--- src/rtl/stack_arbiter.sv ---
// Round-robin push/pop arbiter and sequencer for a shared falling-edge LIFO stack.
// Tracks occupancy locally and drives the stack's synchronous reset for init and flush.
module stack_arbiter #(
  parameter int  DATA_WIDTH = 8,
  parameter int  STACK_SIZE = 4,
  localparam int CW         = $clog2(STACK_SIZE + 1)
) (
  input  logic                  clk,
  input  logic                  reset,
  input  logic                  req_a,
  input  logic                  req_b,
  input  logic                  op_a,
  input  logic                  op_b,
  input  logic [DATA_WIDTH-1:0] wdata_a,
  input  logic [DATA_WIDTH-1:0] wdata_b,
  input  logic                  flush,
  output logic                  gnt_a,
  output logic                  gnt_b,
  output logic                  rvalid_a,
  output logic                  rvalid_b,
  output logic [DATA_WIDTH-1:0] rdata,
  output logic                  err,
  output logic [CW-1:0]         count,
  output logic                  stk_push,
  output logic                  stk_pop,
  output logic                  stk_reset,
  output logic [DATA_WIDTH-1:0] stk_wdata,
  input  logic [DATA_WIDTH-1:0] stk_rdata,
  output logic [2:0]            state_dbg
);

  // Handshake: a requester holds req/op/wdata until it sees its one-cycle gnt
  // pulse; the result arrives on the following cycle as a one-cycle rvalid pulse
  // with rdata/err valid alongside it.
  typedef enum logic [2:0] {
    S_INIT  = 3'd0,
    S_IDLE  = 3'd1,
    S_ISSUE = 3'd2,
    S_RESP  = 3'd3,
    S_FLUSH = 3'd4
  } state_t;

  localparam logic [CW-1:0] FULL = CW'(STACK_SIZE);

  state_t                state_q, state_d;
  logic                  last_b_q, last_b_d;
  logic                  win_b_q, win_b_d;
  logic                  op_q, op_d;
  logic                  rej_q, rej_d;
  logic [CW-1:0]         count_d;
  logic                  gnt_a_d, gnt_b_d, rvalid_a_d, rvalid_b_d, err_d;
  logic                  stk_push_d, stk_pop_d, stk_reset_d;
  logic [DATA_WIDTH-1:0] rdata_d, stk_wdata_d;
  logic                  pick_b, pick_op, pick_rej;
  logic [DATA_WIDTH-1:0] pick_wdata;

  assign state_dbg = state_q;

  always_comb begin
    state_d     = state_q;
    last_b_d    = last_b_q;
    win_b_d     = win_b_q;
    op_d        = op_q;
    rej_d       = rej_q;
    count_d     = count;
    gnt_a_d     = 1'b0;
    gnt_b_d     = 1'b0;
    rvalid_a_d  = 1'b0;
    rvalid_b_d  = 1'b0;
    err_d       = 1'b0;
    rdata_d     = '0;
    stk_push_d  = 1'b0;
    stk_pop_d   = 1'b0;
    stk_reset_d = 1'b0;
    stk_wdata_d = '0;

    // On a tie the port that was not granted last wins.
    pick_b     = req_b & (~req_a | ~last_b_q);
    pick_op    = pick_b ? op_b : op_a;
    pick_wdata = pick_b ? wdata_b : wdata_a;
    pick_rej   = pick_op ? (count == '0) : (count == FULL);

    case (state_q)
      S_INIT: state_d = S_IDLE;
      S_IDLE: begin
        if (flush) begin
          state_d     = S_FLUSH;
          stk_reset_d = 1'b1;
        end else if (req_a | req_b) begin
          state_d    = S_ISSUE;
          win_b_d    = pick_b;
          last_b_d   = pick_b;
          op_d       = pick_op;
          rej_d      = pick_rej;
          gnt_a_d    = ~pick_b;
          gnt_b_d    = pick_b;
          stk_push_d = ~pick_op & ~pick_rej;
          stk_pop_d  = pick_op & ~pick_rej;
          if (~pick_op & ~pick_rej) stk_wdata_d = pick_wdata;
        end
      end
      S_ISSUE: begin
        // The stack acted on the falling edge inside ISSUE, so stk_rdata is settled here.
        state_d    = S_RESP;
        rvalid_a_d = ~win_b_q;
        rvalid_b_d = win_b_q;
        err_d      = rej_q;
        if (op_q & ~rej_q) rdata_d = stk_rdata;
        if (!rej_q) count_d = op_q ? count - CW'(1) : count + CW'(1);
      end
      S_RESP:  state_d = S_IDLE;
      S_FLUSH: begin
        state_d = S_IDLE;
        count_d = '0;
      end
      default: state_d = S_IDLE;
    endcase
  end

  always_ff @(posedge clk or negedge reset) begin
    if (!reset) begin
      state_q   <= S_INIT;
      last_b_q  <= 1'b1;
      win_b_q   <= 1'b0;
      op_q      <= 1'b0;
      rej_q     <= 1'b0;
      count     <= '0;
      gnt_a     <= 1'b0;
      gnt_b     <= 1'b0;
      rvalid_a  <= 1'b0;
      rvalid_b  <= 1'b0;
      err       <= 1'b0;
      rdata     <= '0;
      stk_push  <= 1'b0;
      stk_pop   <= 1'b0;
      stk_reset <= 1'b1;
      stk_wdata <= '0;
    end else begin
      state_q   <= state_d;
      last_b_q  <= last_b_d;
      win_b_q   <= win_b_d;
      op_q      <= op_d;
      rej_q     <= rej_d;
      count     <= count_d;
      gnt_a     <= gnt_a_d;
      gnt_b     <= gnt_b_d;
      rvalid_a  <= rvalid_a_d;
      rvalid_b  <= rvalid_b_d;
      err       <= err_d;
      rdata     <= rdata_d;
      stk_push  <= stk_push_d;
      stk_pop   <= stk_pop_d;
      stk_reset <= stk_reset_d;
      stk_wdata <= stk_wdata_d;
    end
  end

endmodule

--- config.mk ---
export PLATFORM = asap7
export DESIGN_NAME = stack_arbiter
export DESIGN_NICKNAME = d
export VERILOG_FILES = /design/src/rtl/stack_arbiter.sv
export SDC_FILE = /design/constraint.sdc
export NUM_CORES = 1
export LEC_CHECK = 0
export BUFFER_PORTS_ARGS = -buffer_cell BUFx2_ASAP7_75t_R
export CAP_MARGIN = 25
export CELL_PAD_IN_SITES_DETAIL_PLACEMENT = 1
export CELL_PAD_IN_SITES_GLOBAL_PLACEMENT = 1
export CORE_AREA = 1.2 1.2 7.8 10.5
export CORNER = WC
export DETAILED_ROUTE_END_ITERATION = 6
export DIE_AREA = 0 0 9 11.7
export GPL_TIMING_DRIVEN = 0
export PLACE_DENSITY_LB_ADDON = 0.15
export SLEW_MARGIN = 5
export SYNTH_ARGS = -nofsm -noshare
export SYNTH_HDL_FRONTEND = slang
export SYNTH_SLANG_ARGS = --single-unit
--- constraint.sdc ---
# times in ps, capacitances in fF
create_clock -name clk -period 400 [get_ports clk]
set_input_delay 0 -clock clk [delete_from_list [all_inputs] [get_ports clk]]
set_output_delay 0 -clock clk [all_outputs]
set_load 1 [all_outputs]
# Word-level counts from Yosys, hierarchy flattened
# Cells that the tools add are included.
# totals
ff_bits,34
input_bits,31
output_inout_bits,30
elab_cells,74
# op_classes
add_sub_neg,2
eq_ne,6
muxes,32
bitwise,14
reduce_logical,4
# ops
op,count
8-bit two-way mux,7
1-bit two-way mux,19
3-bit two-way mux,4
3-bit case mux with 2 select lines,2
1-bit NOT,8
"3-bit equality test, second input constant",2
1-bit AND,4
"3-bit by 1-bit adder with 3-bit output, second input constant",1
"3-bit by 1-bit equality test with 1-bit output, second input constant",1
"3-bit by 2-bit equality test with 1-bit output, second input constant",1
3-bit zero test,1
"3-bit != test, second input constant",1
3-bit AND reduction,1
"3-bit by 1-bit subtractor with 3-bit output, second input constant",1
"2-bit != test, second input constant",1
1-bit bitwise OR,2
2-bit AND reduction,1
2-bit nonzero test,1

# Depth between registers and ports, before layout
# Gate-level depths: netlist (run 1).
# logic_depth
ltp_word,11
mapped_depth,7
ltp_nobuf,5

# Worst setup path before layout (run 1)
# Ideal clock, no wire load.
# synth_path
kind,register -> register
from,register state_q[0] (netlist: state_dbg[0])
to,register stk_wdata[0]
setup_ps,33.1
arrival_ps,345.7
required_time_ps,366.9
slack_ps,21.2
stages_incl_launch_ff,8
cell_sequence,DFFASRHQNx1 > INVx4 > AND3x2 > OA211x2 > BUFx6f > OA211x2 > BUFx12f > AND2x4
# synth_between
elab_chain_cells,2
# synth_lines
element,line,source
"start, declared",45,"state_t state_q, state_d;"
"start signal, assigned",139,state_q <= state_d;
3-bit by 1-bit equality test with 1-bit output,83,case (state_q)
8-bit two-way mux,83,
named net stk_wdata_d[0],53,"logic [DATA_WIDTH-1:0] rdata_d, stk_wdata_d;"
"end signal, assigned",154,stk_wdata <= stk_wdata_d;
"end, declared",27,"output logic [DATA_WIDTH-1:0] stk_wdata,"
# The timed path passes the listed nets, and every way through them passes these cells.
# A chain may end at the register's enable or synchronous reset.

# Worst setup path after layout (run 1)
# Same ends and word-level chain as after synthesis.

==> impl_metrics.json, run 1 <==
{
  "drc": 0,
  "slew_violations": 0,
  "status": "finished, final reports clean",
  "clockRootBuffer": "BUFx2",
  "setup_ws_ps": 4.78,
  "register_area_um2": 12.9,
  "synth_seq_area_share_pct": 56.0,
  "final_nets": 352,
  "period_share_pct": 98.8,
  "min_path_type": "in -> reg",
  "synth.distinct_cells": 26,
  "fillers": 463,
  "synth.most_common_cell": "INVx1",
  "fin_cells": 388,
  "rrSetupSlack_ps": 5,
  "worstPathRequired_ps": 477,
  "cts_max_level": 2,
  "io_pins": 61,
  "dp_hpwl_um": 362,
  "setup_violations": 0,
  "grt_pass1_wl_um": 889,
  "fp.dieArea_um2": 105,
  "netlist_instances": 152,
  "area_delta_synth_final_pct": 60.0,
  "power_density_nw_per_um2": 7570,
  "finalCriticalPeriod_ps": 395,
  "die_h_um": 11.7,
  "drt_iter0_markers": 8,
  "viasPerCell": 4.77,
  "multiInputGateArea_um2": 7.93,
  "port_buffers": 60,
  "wl_um": 562,
  "final-hold-violation-count": 0,
  "synth.area.top_cells": "DFFASRHQNx1 56%, AND2x2 8.7%, INVx1 6.7%",
  "grt_start_max_net_pins": 33,
  "grt_pass1_vias": 1852,
  "drive_gt1_share_pct": 58.1,
  "crit_path_max_fanout": 7,
  "grt-ovfl-total": 0,
  "ys_seq_elements": 34,
  "fmax_mhz": 2530,
  "postSynthAreaPerCell_um2": 0.151,
  "core_um2": 58.2,
  "clk_latency_ps": 77,
  "dieWidth_um": 9,
  "cts_sinks": 34,
  "critPathArrivalTime_ps": 473,
  "power_mw": 0.279,
  "synthesis.area_um2": 23.0,
  "wire_per_inst_um": 1.45,
  "clock_skew_ps": 7.43,
  "maxCapViolations": 0,
  "rows": 33,
  "synth_commonest_cells": "35 x INVx1, 34 x DFFASRHQNx1, 23 x AND2x2",
  "start_util_pct": 39.5,
  "maxSlewHeadroom_pct": 32.8,
  "vias": 1849,
  "ant_nets": 0,
  "crit_path_end_kind": "register",
  "dpl_worst_slack_ps": 9.51,
  "leakage_nw": 423,
  "numCtsBuffers": 5,
  "synth_flop_cell": "DFFASRHQNx1",
  "clock_path_buffers": 2,
  "synth_warnings": 1,
  "cts_tree": "done",
  "gr-usage-all-layers_pct": 6.79,
  "worst_pin_slew_ps": 215,
  "placedCellCount": 311,
  "synth_top_cell_by_area": "DFFASRHQNx1",
  "place.gp.congestion": 0.514,
  "diodes": 0,
  "synth_top_area_share_pct": 56.0,
  "start_kind": "register",
  "setup.worst_path.class": "reg -> reg",
  "dr.pass1.iters": 3,
  "clk_pin_slew_ps": 50,
  "ir_worst_vdd_mv": 1.59,
  "async_flop_share_pct": 100
}
==> critical path: stages (launching register included) <==
cell and delay, ps:
DFFASRHQNx1 115, INVx4 18, AND3x4 43, OA211x2 55, BUFx6f 31, OA211x2 68, BUFx6f 36, AND2x4 28
==> through the flow <==
stage	utilization, %	hold slack, ps	instance area [um2]	TNS (ps)
final	63.2	3.63	36.8	0
after global routing	63.2	1.04	36.8	-2.26
after CTS	62.3	0.804	36.3	0
after detailed placement	52.8	35.0	30.7	0
after global placement	52.8	34.8	30.7	0
after floorplan	-	-42.8	24.5	0
==> kinds of logic after synthesis <==
| family | after synthesis | synth area share (%) |
|---|---|---|
| and+or+nand+nor | 50 | 21.8 |
| other | 1 | 0.190 |
| buffers and inverters | 41 | 9.76 |
| DFF | 34 | 56.0 |
| AOI/OAI and AO/OA | 23 | 10.1 |
| xor gates and xnor gates | 3 | 2.09 |
==> registers in the layout, indices dropped and copies added (netlist names) <==
| name | count |
|---|---|
| op_q | 1 |
| gnt_b | 1 |
| stk_reset | 1 |
| err | 1 |
| last_b_q | 1 |
| win_b_q | 1 |
| stk_wdata | 8 |
| stk_push | 1 |
| rvalid_a | 1 |
| gnt_a | 1 |
| rdata | 8 |
| state_dbg | 3 |
| rej_q | 1 |
| rvalid_b | 1 |
| count | 3 |
| stk_pop | 1 |
==> report_power, final <==
part / internal (mW) / total [mW] / switching (mW)
clock: 0.0272 / 0.0542 / 0.0270
combinational: 0.0735 / 0.128 / 0.0538
sequential: 0.0835 / 0.0967 / 0.0132
==> cell type report <==
| class | instances | share of cell area [%] |
|---|---|---|
| multi-input cells | 76 | 21.6 |
| clock inverters | 1 | 0.198 |
| plain buffers | 5 | 1.70 |
| clock buffers | 7 | 2.10 |
| well taps | 66 | 5.23 |
| tie cells | 34 | 4.04 |
| repair buffers | 129 | 25.8 |
| inverters | 36 | 4.40 |
| flip-flops and latches | 34 | 35.0 |
==> cell usage in the layout, fill, tap and decap left out, types with 2 or more instances in the layout <==
cell type / Yosys / routed
AND2x2: 23 / 23
AND2x4: 8 / 8
AND3x1: 6 / 6
AO21x1: 12 / 12
BUFx10: 0 / 2
BUFx2: 3 / 136
BUFx6f: 1 / 2
DFFASRHQNx1: 34 / 34
INVx1: 35 / 35
NAND2x1: 2 / 2
NOR2x1: 3 / 3
OA211x2: 5 / 5
OA21x2: 2 / 2
OAI21x1: 2 / 2
OR3x1: 3 / 3
TIEHIx1: 1 / 34
XNOR2x2: 2 / 2
==> metal layers <==
metal  wire [um]  GRT usage, %  vias up
M7             0             0        -
M1             -             -      763
M4            42          2.35       42
M6             0             0        0
M2           189          13.2      956
M5            41          3.46        0
M3           288          14.1       88
==> what timing repair did <==
| item | in CTS | in global routing |
|---|---|---|
| gates cloned | 0 | 1 |
| endpoints found under the hold margin | 58 | 0 |
| pin swaps | 0 | 4 |
| hold buffers | 63 | 0 |
| endpoints found under the setup margin | 8 | 7 |
| resized for setup | 0 | 3 |
| setup buffers | 1 | 4 |
==> worst paths after layout <==
| path | from | to | cells past startpoint |
|---|---|---|---|
| worst max-delay path | state_dbg[0] | stk_wdata[0] | 7 |
| max in group asynchronous | reset | win_b_q | 6 |
| worst min register to register | last_b_q | last_b_q | 1 |
| worst max register to register | state_dbg[0] | stk_wdata[0] | 7 |
| worst min-delay path | op_b | rej_q | 4 |
| min in group asynchronous | reset | stk_reset | 6 |
No activity file was read; power rests on OpenSTA's default activity.
==> run 2, diff against run 1 <==
--- a/config.mk
+++ b/config.mk
@@ -5,14 +5,15 @@
 export SDC_FILE = /design/constraint.sdc
 export NUM_CORES = 1
 export LEC_CHECK = 0
+export ABC_AREA = 1
 export BUFFER_PORTS_ARGS = -buffer_cell BUFx2_ASAP7_75t_R
 export CAP_MARGIN = 25
 export CELL_PAD_IN_SITES_DETAIL_PLACEMENT = 1
 export CELL_PAD_IN_SITES_GLOBAL_PLACEMENT = 1
-export CORE_AREA = 1.2 1.2 7.8 10.5
+export CORE_AREA = 1.2 1.2 7.9 10.7
 export CORNER = WC
 export DETAILED_ROUTE_END_ITERATION = 6
-export DIE_AREA = 0 0 9 11.7
+export DIE_AREA = 0 0 9.1 11.9
 export GPL_TIMING_DRIVEN = 0
 export PLACE_DENSITY_LB_ADDON = 0.15
 export SLEW_MARGIN = 5
==> run 2 against run 1 <==
Critical path depth down 2. Core utilization decreased by 2.3 points. Synthesized cell count up 4.6%. Global-route usage rose by 0.78 points. Critical path type unchanged.
==> impl_metrics.json, run 2 <==
{
  "fillers": 504,
  "area_delta_synth_final_pct": 56.3,
  "die_h_um": 11.9,
  "clockRootBuffer": "BUFx2",
  "synth_top_cell_by_area": "DFFASRHQNx1",
  "setup_ws_ps": 32.9,
  "finalInstanceArea_um2": 37.1,
  "vias": 1939,
  "rsz0062_at_grt": "false",
  "synth_commonest_cells": "34 x DFFASRHQNx1, 34 x INVx1, 22 x NAND2x1",
  "port_buffers": 60,
  "clock_skew_ps": 7.12,
  "synthesis.area_um2": 23.8,
  "power_mw": 0.256,
  "cts_hold_buf": 67,
  "clk_latency_ps": 77,
  "final-hold-violation-count": 0,
  "grt_pass1_wl_um": 989,
  "final_nets": 358,
  "status": "finished, final reports clean",
  "drt_iter0_markers": 11,
  "fmax_mhz": 2720,
  "diodes": 0,
  "grt_pass1_vias": 2147,
  "maxCapViolations": 0,
  "critPathArrivalTime_ps": 418,
  "async_flop_share_pct": 100,
  "synth_seq_area_share_pct": 54.3,
  "maxSlewHeadroom_pct": 32.1,
  "slew_violations": 0,
  "fin_cells": 395,
  "worstPathRequired_ps": 451,
  "setup_tns_ps": 0,
  "synth_warnings": 1,
  "cts_resized": 0,
  "gr-usage-all-layers_pct": 7.56,
  "worst_pin_slew_ps": 217,
  "holdWs_ps": 1.10,
  "rows": 34,
  "core_um2": 61.0,
  "clk_pin_slew_ps": 49,
  "leakage_nw": 369,
  "ys_seq_elements": 34,
  "reg.largest.list": "rdata (8), stk_wdata (8)",
  "cts_max_level": 2,
  "io_pins": 61,
  "wire_per_inst_um": 1.52,
  "cts_tree": "done",
  "placedCellCount": 320,
  "wl_um": 600,
  "cts_setup_buffers": 0,
  "period_share_pct": 91.8,
  "setup_violations": 0,
  "cts_sinks": 34,
  "final_common_cell": "BUFx2",
  "drc": 0,
  "finalCriticalPeriod_ps": 367,
  "clock_path_buffers": 2,
  "fp.dieArea_um2": 108,
  "final_cell_mix": "134 x BUFx2, 34 x INVx1, 34 x DFFASRHQNx1, 34 x TIEHIx1, 22 x NAND2x1",
  "synth_top_area_share_pct": 54.3,
  "grt-ovfl-total": 0,
  "dieWidth_um": 9.10,
  "finish.utilization_pct": 60.9,
  "synth_flop_cell": "DFFASRHQNx1",
  "netlist_instances": 159,
  "postSynthAreaPerCell_um2": 0.149,
  "grt_start_max_net_pins": 33,
  "ant_nets": 0,
  "power_density_nw_per_um2": 6890,
  "start_kind": "register",
  "start_util_pct": 39.0,
  "placed_cell_area_um2": 31.6,
  "ir_worst_vdd_mv": 1.88,
  "synth.distinct_cells": 23,
  "dpl_worst_slack_ps": 69.0,
  "drive_gt1_share_pct": 46.8,
  "synth.area.top_cells": "DFFASRHQNx1 54%, NAND2x1 8.1%, INVx1 6.3%",
  "crit_path_end_kind": "register",
  "viasPerCell": 4.91,
  "numCtsBuffers": 5,
  "crit_path_max_fanout": 10,
  "min_path_type": "in -> reg",
  "place.gp.congestion": 0.543,
  "dr.pass1.iters": 2,
  "dp_hpwl_um": 383,
  "setup.worst_path.class": "reg -> reg"
}
[run 2: cell types whose count changed after synthesis, moves of 3 or more]
cell	delta
NAND2x1	+20
AND2x2	-18
AO21x1	-9
AND2x4	-8
AND3x1	+8
AOI211x1	+8
NOR2x1	+8
OAI21x1	+6
OA211x2	-5
INVx2	+4
INVx3	+3
[run 2: worst max-delay path, cell delays in order (launching register included)]
cell         delay (ps)
DFFASRHQNx1         130
INVx3                25
AND3x1               50
BUFx2                57
AND3x1               49
BUFx2                29
[run 2: worst paths after layout]
kind                                   start   endpoint  slack [ps]  depth (start not counted)
worst max-delay path            state_dbg[1]   rdata[2]          33                          5
worst min-delay path                    op_b      rej_q           1                          5
worst max register to register  state_dbg[1]   rdata[2]          33                          5
worst min register to register       win_b_q    win_b_q          92                          1
max in group asynchronous              reset       op_q         270                          6
min in group asynchronous              reset  stk_reset          19                          6
[run 2: cell families after synthesis]
| kind of cell | share of synthesized area [%] |
|---|---|
| simple gates | 23.1 |
| buf+inv | 8.84 |
| flops | 54.3 |
| compound gates | 13.0 |
| xor+xnor | 0.675 |
| other cells | 0.184 |
[run 2: final cells by class]
cell class | instances | area [um2] | area share [%]
buffer | 2 | 0.160 | 0.432
clock buffer | 6 | 0.539 | 1.45
clock inverter | 1 | 0.0729 | 0.196
inverter | 41 | 1.94 | 5.22
multi-input combinational | 81 | 8.72 | 23.5
sequential | 34 | 12.9 | 34.7
tap | 68 | 1.98 | 5.34
tie | 34 | 1.49 | 4.01
timing repair buffer | 128 | 9.33 | 25.1
[run 2: power by group]
part,total [mW],internal [mW],switching (mW)
sequential,0.0972,0.0804,0.0168
clock,0.0432,0.0174,0.0258
combinational,0.115,0.0503,0.0645
[run 2: layer usage]
layer / up-vias / track usage (%) / wire (um)
M1: 783 / - / -
M2: 1020 / 12.0 / 175
M3: 104 / 17.8 / 338
M4: 32 / 3.92 / 60
M5: 0 / 2.71 / 25
M6: 0 / 0 / 0
M7: - / 0 / 0
==> run 3, diff against run 2 <==
--- a/config.mk
+++ b/config.mk
@@ -8,12 +8,12 @@
 export ABC_AREA = 1
 export BUFFER_PORTS_ARGS = -buffer_cell BUFx2_ASAP7_75t_R
 export CAP_MARGIN = 25
-export CELL_PAD_IN_SITES_DETAIL_PLACEMENT = 1
-export CELL_PAD_IN_SITES_GLOBAL_PLACEMENT = 1
-export CORE_AREA = 1.2 1.2 7.9 10.7
+export CELL_PAD_IN_SITES_DETAIL_PLACEMENT = 0
+export CELL_PAD_IN_SITES_GLOBAL_PLACEMENT = 2
+export CORE_AREA = 1.2 1.2 8.5 11.6
 export CORNER = WC
 export DETAILED_ROUTE_END_ITERATION = 6
-export DIE_AREA = 0 0 9.1 11.9
+export DIE_AREA = 0 0 9.7 12.8
 export GPL_TIMING_DRIVEN = 0
 export PLACE_DENSITY_LB_ADDON = 0.15
 export SLEW_MARGIN = 5
==> run 3 against run 2 <==
Register-to-register slack lost 5 ps. Critical path type unchanged. Critical endpoint is now stk_wdata[7]. Highest routed layer unchanged. Largest power group unchanged. Hold slack gained 2.6 ps. Setup slack lost 4.7 ps. Routed wire length shrank 15%. Global-route usage shrank 2.3 points. Clock-buffer cell count grew 1. Non-clock buffer count grew 2. Clock power shrank 5.6%. Core utilization shrank 9.1 points. Combinational power is essentially flat. Sequential cell count is the same.
==> impl_metrics.json, run 3 (same netlist as run 2, synthesis figures left out) <==
{
  "status": "finished, final reports clean",
  "start_kind": "register",
  "grt_pass1_vias": 2041,
  "area_delta_synth_final_pct": 57.5,
  "fillers": 438,
  "grt-ovfl-total": 0,
  "setup.worst_path.class": "reg -> reg",
  "cts_resized": 0,
  "setup_violations": 0,
  "io_pins": 61,
  "die_h_um": 12.8,
  "clk_latency_ps": 78,
  "wire_per_inst_um": 1.26,
  "drt_iter0_markers": 21,
  "ant_nets": 0,
  "p_clk_share_pct": 16.2,
  "cts_tree": "done",
  "final-hold-violation-count": 0,
  "crit_top_cell": "INVx3",
  "rrSetupSlack_ps": 28,
  "p_sw_mw": 0.106,
  "path_cells": "INVx3 > NAND3x2 > NOR3x2 > INVx3 > AOI211x1 > BUFx2",
  "drc": 0,
  "worstPathRequired_ps": 448,
  "start_util_pct": 32.9,
  "diodes": 0,
  "dp_hpwl_um": 366,
  "dieWidth_um": 9.70,
  "vias": 1878,
  "numCtsBuffers": 5,
  "worst_pin_slew_ps": 213,
  "grt_start_max_net_pins": 33,
  "place.gp.congestion": 0.509,
  "switching_share_pct": 42.1,
  "final_cell_mix": "138 x BUFx2, 34 x INVx1, 34 x DFFASRHQNx1, 34 x TIEHIx1, 22 x NAND2x1",
  "crit_path_max_fanout": 9,
  "critPathArrivalTime_ps": 420,
  "core_um2": 72.3,
  "p_int_mw": 0.146,
  "clockRootBuffer": "BUFx2",
  "reg.largest.list": "rdata (8), stk_wdata (8)",
  "dr.pass1.iters": 3,
  "grt_pass1_wl_um": 843,
  "clk_pin_slew_ps": 54,
  "viasPerCell": 4.65,
  "setup_tns_ps": 0,
  "wl_um": 508,
  "fp.dieArea_um2": 124,
  "fmax_mhz": 2690,
  "clock_skew_ps": 9.43,
  "power_density_nw_per_um2": 6740,
  "drive_gt1_share_pct": 47.3,
  "crit_path_top_delay_cell": "DFFASRHQNx1",
  "seqPwrFrac_pct": 38.6,
  "combPwrFrac_pct": 45.3,
  "cts_max_level": 2,
  "rows": 37,
  "gr-usage-all-layers_pct": 5.26,
  "final_nets": 360,
  "maxCapViolations": 0,
  "rsz0062_at_grt": "false",
  "cpPeakStageDelay_ps": 124,
  "port_buffers": 60,
  "maxSlewHeadroom_pct": 33.6,
  "crit_path_end_kind": "register",
  "slew_violations": 0,
  "cts_sinks": 34,
  "clock_path_buffers": 2,
  "period_share_pct": 92.9,
  "leakage_nw": 369,
  "finalCriticalPeriod_ps": 372,
  "ir_worst_vdd_mv": 1.50,
  "final_common_cell": "BUFx2",
  "min_path_type": "in -> reg",
  "power_mw": 0.252
}
[run 3: cell types whose count changed in the layout (fill, tap and decap cells not counted), sizes merged]
cell,change
BUF,+3
[run 3: final timing paths]
path | start | endpoint | depth (start not counted)
min | flush | op_q | 4
min in group asynchronous | reset | stk_reset | 6
min reg2reg | last_b_q | last_b_q | 1
max | state_dbg[0] | stk_wdata[7] | 6
max in group asynchronous | reset | rdata[1] | 6
max reg2reg | state_dbg[0] | stk_wdata[7] | 6
[run 3: area by class of cell]
type / instances / area [um2] / share of cell area, %
Sequential cell: 34 / 12.9 / 34.5
Timing Repair Buffer: 130 / 9.48 / 25.3
Multi-Input combinational cell: 81 / 8.72 / 23.3
Tap cell: 74 / 2.16 / 5.77
Inverter: 41 / 1.94 / 5.18
Tie cell: 34 / 1.49 / 3.98
Clock buffer: 7 / 0.510 / 1.36
Buffer: 2 / 0.160 / 0.429
Clock inverter: 1 / 0.0729 / 0.195
[run 3: per-stage QoR]
stage | cell area [um2] | instances | hold slack, ps | setup WS [ps] | utilization, %
after global placement | 31.7 | 326 | 28.2 | 66.4 | 43.9
after global routing | 37.4 | 404 | 1.88 | 7.48 | 51.8
final | 37.4 | 404 | 3.65 | 28.2 | 51.8
after detailed placement | 31.7 | 326 | 28.5 | 63.1 | 43.9
after floorplan | 25.2 | 192 | -42.8 | 83.8 | -
after CTS | 37.4 | 404 | 1.84 | 27.2 | 51.8
[run 3: layer usage]
| layer | routed length (um) | vias to the layer above | GRT usage [%] |
|---|---|---|---|
| M1 | - | 789 | - |
| M4 | 41 | 31 | 2.68 |
| M3 | 277 | 82 | 12.4 |
| M2 | 161 | 976 | 8.10 |
| M6 | 0 | 0 | 0 |
| M5 | 28 | 0 | 2.33 |
| M7 | 0 | - | 0 |
[run 3: what timing repair did]
action,CTS,global route
hold buffers,70,0
setup buffers,0,0
hold endpoints to repair,60,0
[run 3: worst max-delay path: cells and delay by family, from the launching register on]
kind | cells | cell delay, ps
flops | 1 | 124
simple gates | 2 | 80
compound gates | 1 | 29
buf+inv | 3 | 106
[run 3: power groups by stage]
stage	Sequential (mW)	Clock, mW	Combinational [mW]
3_3_place_gp	0.0997	0	0.105
3_5_place_dp	0.0998	0	0.106
4_1_cts	0.0978	0.0420	0.116
5_1_grt	0.0991	0.0446	0.122
6_report	0.0974	0.0408	0.114
2_1_floorplan	0.0972	0	0.0782
